[config.mk]
export PLATFORM = asap7
export DESIGN_NAME = debug_access_ctrl
export DESIGN_NICKNAME = d
export VERILOG_FILES = /design/src/rtl/debug_access_ctrl.sv
export SDC_FILE = /design/constraint.sdc
export NUM_CORES = 1
export LEC_CHECK = 0
export ABC_CLOCK_PERIOD_IN_PS = 320
export BUFFER_PORTS_ARGS = -buffer_cell BUFx2_ASAP7_75t_R
export CORE_MARGIN = 1
export CORE_UTILIZATION = 45
export CORNER = BC
export DETAILED_ROUTE_END_ITERATION = 10
export PLACE_DENSITY = 0.72
export SLEW_MARGIN = 5
export SYNTH_ARGS = -nofsm -noshare
export SYNTH_HDL_FRONTEND = slang
export SYNTH_SLANG_ARGS = --single-unit
export TNS_END_PERCENT = 20
[constraint.sdc]
# times in ps, capacitances in fF
create_clock -name clk -period 320 [get_ports clk]
set_input_delay 96 -clock clk [delete_from_list [all_inputs] [get_ports clk]]
set_output_delay 96 -clock clk [all_outputs]
set_load 2 [all_outputs]
[src/rtl/debug_access_ctrl.sv]
// debug_access_ctrl: sequences host debug commands into one-cycle decode debug-port accesses,
// handling core halt request/timeout and an optional sticky halt between commands.
module debug_access_ctrl #(
   parameter int N            = 64,
   parameter int HALT_TIMEOUT = 255
) (
   input  logic          clk,
   input  logic          reset,
   input  logic          cmd_valid,
   output logic          cmd_ready,
   input  logic [1:0]    cmd_op,
   input  logic [4:0]    cmd_reg,
   input  logic [11:0]   cmd_csr,
   input  logic [N-1:0]  cmd_mask,
   input  logic          cmd_hold,
   output logic          rsp_valid,
   input  logic          rsp_ready,
   output logic [N-1:0]  rsp_data,
   output logic          rsp_err,
   output logic          halt_req,
   input  logic          halted,
   output logic          weDB_D,
   output logic          csrDB_D,
   output logic [11:0]   csrAddrDB_D,
   output logic [4:0]    readRegDB_D,
   output logic [4:0]    writeRegDB_D,
   output logic [N-1:0]  writeDataDB_D,
   input  logic [N-1:0]  readDataDB_D
);
   typedef enum logic [1:0] {IDLE, HALT_WAIT, ACCESS, RESP} state_t;
   localparam logic [1:0] OP_CSR  = 2'b01;
   localparam logic [1:0] OP_FLIP = 2'b10;
   localparam int CW = ($clog2(HALT_TIMEOUT + 1) > 8) ? $clog2(HALT_TIMEOUT + 1) : 8;
   state_t          state_q;
   logic [1:0]      op_q, op_d;
   logic [4:0]      reg_q, reg_d;
   logic [11:0]     csr_q, csr_d;
   logic [N-1:0]    mask_q, mask_d;
   logic            cmd_hold_q, hold_q;
   logic [CW-1:0]   cnt_q;
   logic            cmd_ready_q, rsp_valid_q, rsp_err_q, halt_req_q;
   logic [N-1:0]    rsp_data_q;
   logic            we_q, csr_sel_q;
   logic [11:0]     csr_addr_q;
   logic [4:0]      rreg_q, wreg_q;
   logic [N-1:0]    wdata_q;
   logic            accept, bad, go_acc, timeout, acc_csr, acc_flip;
   // Debug-port values for the next cycle come from the live command when the
   // held-halted fast path jumps straight from IDLE into ACCESS.
   always_comb begin
      accept   = (state_q == IDLE) && cmd_valid;
      op_d     = accept ? cmd_op : op_q;
      reg_d    = accept ? cmd_reg : reg_q;
      csr_d    = accept ? cmd_csr : csr_q;
      mask_d   = accept ? cmd_mask : mask_q;
      bad      = (cmd_op == 2'b11) || (cmd_op == OP_FLIP && cmd_reg == 5'd0);
      go_acc   = (accept && !bad && hold_q && halted) || (state_q == HALT_WAIT && halted);
      timeout  = (state_q == HALT_WAIT) && !halted && (cnt_q == CW'(HALT_TIMEOUT - 1));
      acc_csr  = go_acc && (op_d == OP_CSR);
      acc_flip = go_acc && (op_d == OP_FLIP);
   end
   always_ff @(posedge clk) begin
      if (reset) begin
         state_q     <= IDLE;
         op_q        <= '0;
         reg_q       <= '0;
         csr_q       <= '0;
         mask_q      <= '0;
         cmd_hold_q  <= 1'b0;
         hold_q      <= 1'b0;
         cnt_q       <= '0;
         cmd_ready_q <= 1'b1;
         rsp_valid_q <= 1'b0;
         rsp_err_q   <= 1'b0;
         rsp_data_q  <= '0;
         halt_req_q  <= 1'b0;
         we_q        <= 1'b0;
         csr_sel_q   <= 1'b0;
         csr_addr_q  <= '0;
         rreg_q      <= '0;
         wreg_q      <= '0;
         wdata_q     <= '0;
      end else begin
         we_q       <= acc_flip;
         csr_sel_q  <= acc_csr;
         csr_addr_q <= acc_csr ? csr_d : '0;
         rreg_q     <= (go_acc && !acc_csr) ? reg_d : '0;
         wreg_q     <= acc_flip ? reg_d : '0;
         wdata_q    <= acc_flip ? mask_d : '0;
         case (state_q)
            IDLE: if (cmd_valid) begin
               op_q        <= cmd_op;
               reg_q       <= cmd_reg;
               csr_q       <= cmd_csr;
               mask_q      <= cmd_mask;
               cmd_hold_q  <= cmd_hold;
               cmd_ready_q <= 1'b0;
               cnt_q       <= '0;
               if (bad) begin
                  state_q     <= RESP;
                  rsp_valid_q <= 1'b1;
                  rsp_err_q   <= 1'b1;
                  rsp_data_q  <= '0;
                  hold_q      <= 1'b0;
                  halt_req_q  <= 1'b0;
               end else if (hold_q && halted) begin
                  state_q <= ACCESS;
               end else begin
                  halt_req_q <= 1'b1;
                  state_q    <= HALT_WAIT;
               end
            end
            HALT_WAIT: if (halted) begin
               state_q <= ACCESS;
            end else if (timeout) begin
               state_q     <= RESP;
               rsp_valid_q <= 1'b1;
               rsp_err_q   <= 1'b1;
               rsp_data_q  <= '0;
               halt_req_q  <= 1'b0;
               hold_q      <= 1'b0;
            end else begin
               cnt_q <= cnt_q + 1'b1;
            end
            ACCESS: begin
               rsp_data_q  <= readDataDB_D;
               rsp_err_q   <= 1'b0;
               rsp_valid_q <= 1'b1;
               hold_q      <= cmd_hold_q;
               halt_req_q  <= cmd_hold_q;
               state_q     <= RESP;
            end
            RESP: if (rsp_ready) begin
               rsp_valid_q <= 1'b0;
               cmd_ready_q <= 1'b1;
               state_q     <= IDLE;
            end
            default: state_q <= IDLE;
         endcase
      end
   end
   assign cmd_ready     = cmd_ready_q;
   assign rsp_valid     = rsp_valid_q;
   assign rsp_data      = rsp_data_q;
   assign rsp_err       = rsp_err_q;
   assign halt_req      = halt_req_q;
   assign weDB_D        = we_q;
   assign csrDB_D       = csr_sel_q;
   assign csrAddrDB_D   = csr_addr_q;
   assign readRegDB_D   = rreg_q;
   assign writeRegDB_D  = wreg_q;
   assign writeDataDB_D = wdata_q;
endmodule

==> results.json <==
{
  "power.share.switching_pct": 24.2,
  "cts_hold_buffers": 0,
  "portBuffers": 308,
  "reg2regPathDepth": 5,
  "tightest_slew_ps": 142,
  "cp-endpoint": "writeDataDB_D[52]$_SDFF_PP0_",
  "synth_area_leader_cell": "DFFHQNx1",
  "routedLengthm2_um": 1030,
  "cp_num_cells": 5,
  "maxCapViolations": 0,
  "critPathTopFamily": "compound AO/OA/AOI/OAI gates",
  "period_share_pct": 86.8,
  "clk_path_buf_depth": 3,
  "tns_ps": 0,
  "place_area_sq_um": 151,
  "synth-seq-area-share_pct": 57.0,
  "die_area_sq_um": 357,
  "gp_congestion": 0.568,
  "reg2reg_to": "writeDataDB_D[52]$_SDFF_PP0_",
  "p_int_mw": 2.06,
  "ys_ff_latch": 251,
  "cp_data_required_time_ps": 388,
  "clk_latency_ps": 73,
  "skew_ps": 4.66,
  "yosysWarningCount": 1,
  "synth_cells": 884,
  "peakVddDrop_mv": 6.01,
  "tritoncts": "built",
  "synth.distinct_cells": 30,
  "crit_path_max_fanout": 70,
  "grt_usage_pct": 8.74,
  "grt_max_degree": 88,
  "ant_nets": 0,
  "fin_cells": 1309,
  "drt_wl_total_um": 2700,
  "worst_slack_ps": 42.3,
  "rsz0062_at_grt": "false",
  "grt_first_pass_wirelength_um": 4150,
  "cts_setup_buffers": 0,
  "dr_wl_m3_um": 1100,
  "cts-root-buf": "BUFx4",
  "clkSinkCount": 251,
  "status": "finished, final reports clean",
  "dp_cells": 1260,
  "cts_max_level": 1,
  "critical_path.cell_chain": "AND3x4 -> AND4x1 -> AO32x2 -> AND3x4 -> OA211x2",
  "io_pins": 309,
  "power_frac_comb_pct": 14.8,
  "initial_core_util_pct": 45.5,
  "synthFlopType": "DFFHQNx1",
  "clk_pin_slew_ps": 13,
  "fin_crit_ps": 278,
  "avgSynthCellArea_sq_um": 0.145,
  "wl_m4_um": 411,
  "timing.fmax_mhz": 3600,
  "cts_buffers": 28,
  "yosys.area_share.simple_pct": 10.8,
  "synth_most_common_cell": "DFFHQNx1",
  "dpl_worst_slack_ps": 3.56,
  "path_buf_inv": 0,
  "n_fill_cell": 1413,
  "die_x_um": 18.9,
  "async_flop_share_pct": 0,
  "dr.pass1.iters": 3,
  "p_seq_share_pct": 49.5,
  "drc": 0,
  "critPathLaunch": "state_q[1]$_SDFFE_PP0P_",
  "hpwlAfterDp_um": 1890,
  "cp_common_cell": "AND3x4",
  "num-nets-final": 1319,
  "synth_comb_area_leader": "compound AO/OA/AOI/OAI gates",
  "yosysTopAreaCellShare_pct": 57.0,
  "slew_violations": 0,
  "powerDensity_nw_per_um2": 17200,
  "syn_area_sq_um": 128,
  "cp_slowest_stage_delay_ps": 61,
  "vias": 9035,
  "num_rows": 62,
  "crit_path_end_kind": "flop",
  "post_drt_via_cell_ratio": 6.90,
  "synth_xor_area_share_pct": 0.375,
  "synth_area_leaders": "DFFHQNx1, OA211x2, NAND2x1",
  "antenna_cells": 0,
  "reg2reg_slack_ps": 42,
  "worstSetupPathType": "flop to flop",
  "synthAdderAreaFrac_pct": 0,
  "synth_top_cells_by_count": "DFFHQNx1, INVx1, OA211x2, NAND2x1, AO32x1",
  "final_util_pct": 56.0,
  "hold_viol": 0,
  "syn_to_final_growth_pct": 23.1,
  "first_global_vias": 8396,
  "r2r-start": "state_q[1]$_SDFFE_PP0P_",
  "coreArea_sq_um": 282,
  "drive_gt1_share_pct": 48.2,
  "grt_overflow_total": 0,
  "setup_viol": 0,
  "syn_nets": 1037,
  "crit_path_start_kind": "flop",
  "p_switching_mw": 0.657,
  "slew_headroom_pct": 55.7,
  "synth_compound_gate_area_share_pct": 22.1,
  "cts_resized": 0,
  "die_height_um": 18.9,
  "p_clk_share_pct": 35.6,
  "first_iter_violations": 322,
  "fin_area_sq_um": 158,
  "cp.arrival_ps": 346,
  "power.leakage_nw": 99.1,
  "worstHoldPathType": "input port to flop",
  "critPathSlowestCell": "OA211x2",
  "wl_per_cell_um": 2.06
}
final cells by class:
cell class              count  area [sq um]  share of cell area, %
multi-input cells         399          42.9                   27.2
clock buffers              49          7.28                   4.60
flip-flops and latches    251          73.2                   46.3
inverters                 167          7.32                   4.63
well taps                 124          3.62                   2.29
repair buffers            319          23.7                   15.0
power by group through the flow:
| stage | clock (mW) | combinational, mW | sequential [mW] |
|---|---|---|---|
| finish | 0.967 | 0.403 | 1.34 |
| global route | 1.02 | 0.422 | 1.35 |
| CTS | 0.977 | 0.402 | 1.34 |
| detailed placement | 0 | 0.399 | 1.38 |
| global placement | 0 | 0.397 | 1.38 |
| floorplan | 0 | 0.308 | 1.38 |
worst min-delay path by stage:
stage                           startpoint                         to  slack, ps  cells after the start
floorplan           rsp_valid$_SDFFE_PP0P_     rsp_valid$_SDFFE_PP0P_         35                      1
global placement    rsp_valid$_SDFFE_PP0P_     rsp_valid$_SDFFE_PP0P_         36                      1
detailed placement  rsp_valid$_SDFFE_PP0P_     rsp_valid$_SDFFE_PP0P_         36                      1
CTS                       readDataDB_D[34]  rsp_data[34]$_SDFFE_PP0P_         30                      2
global route              readDataDB_D[31]  rsp_data[31]$_SDFFE_PP0P_         28                      2
finish                    readDataDB_D[17]  rsp_data[17]$_SDFFE_PP0P_         33                      2
registers in the layout, indices dropped and copies added (netlist names):
register / count
csrAddrDB_D: 12
readRegDB_D: 5
cnt_q: 8
rsp_data: 64
rsp_valid: 1
writeRegDB_D: 5
state_q: 2
cmd_ready: 1
csr_q: 12
weDB_D: 1
halt_req: 1
cmd_hold_q: 1
mask_q: 64
rsp_err: 1
csrDB_D: 1
hold_q: 1
reg_q: 5
op_q: 2
writeDataDB_D: 64
cell usage in the layout (no fill, tap or decap), drive strengths merged, types with 5 or more instances in the layout:
cell      n
AND3     12
OA21     14
OA211   149
INV     167
AO21      6
NOR2      6
AO32     66
OR3       5
DFFHQN  251
BUF     368
NAND2    89
AND2     28
metal layers:
| metal | track usage [%] | vias to the layer above | part of all wire [%] |
|---|---|---|---|
| M5 | 3.37 | 0 | 6.0 |
| M2 | 19.4 | 4681 | 38 |
| M1 | - | 3567 | - |
| M3 | 14.9 | 605 | 41 |
| M7 | 0 | - | 0 |
| M4 | 5.92 | 182 | 15 |
| M6 | 0 | 0 | 0 |
metrics by stage:
stage,total power [mW],hold slack [ps]
after floorplan,1.68,35.2
after global placement,1.78,36.5
after detailed placement,1.78,36.3
after CTS,2.72,30.4
after global routing,2.78,28.3
final,2.71,33.4
worst register-to-register path, stage delays in order, from the launching register on:
cell and delay, ps:
DFFHQNx1 60, AND3x4 36, AND4x1 15, AO32x2 31
AND3x4 31, OA211x2 100
logic make-up (layout without fill, tap and decap cells):
family / after synthesis / count (layout)
DFF: 251 / 251
AOI/OAI and AO/OA: 244 / 244
buffers and inverters: 234 / 535
and+or+nand+nor: 152 / 152
xor gates and xnor gates: 3 / 3
Note: power is estimated with default switching activity, not from simulation.
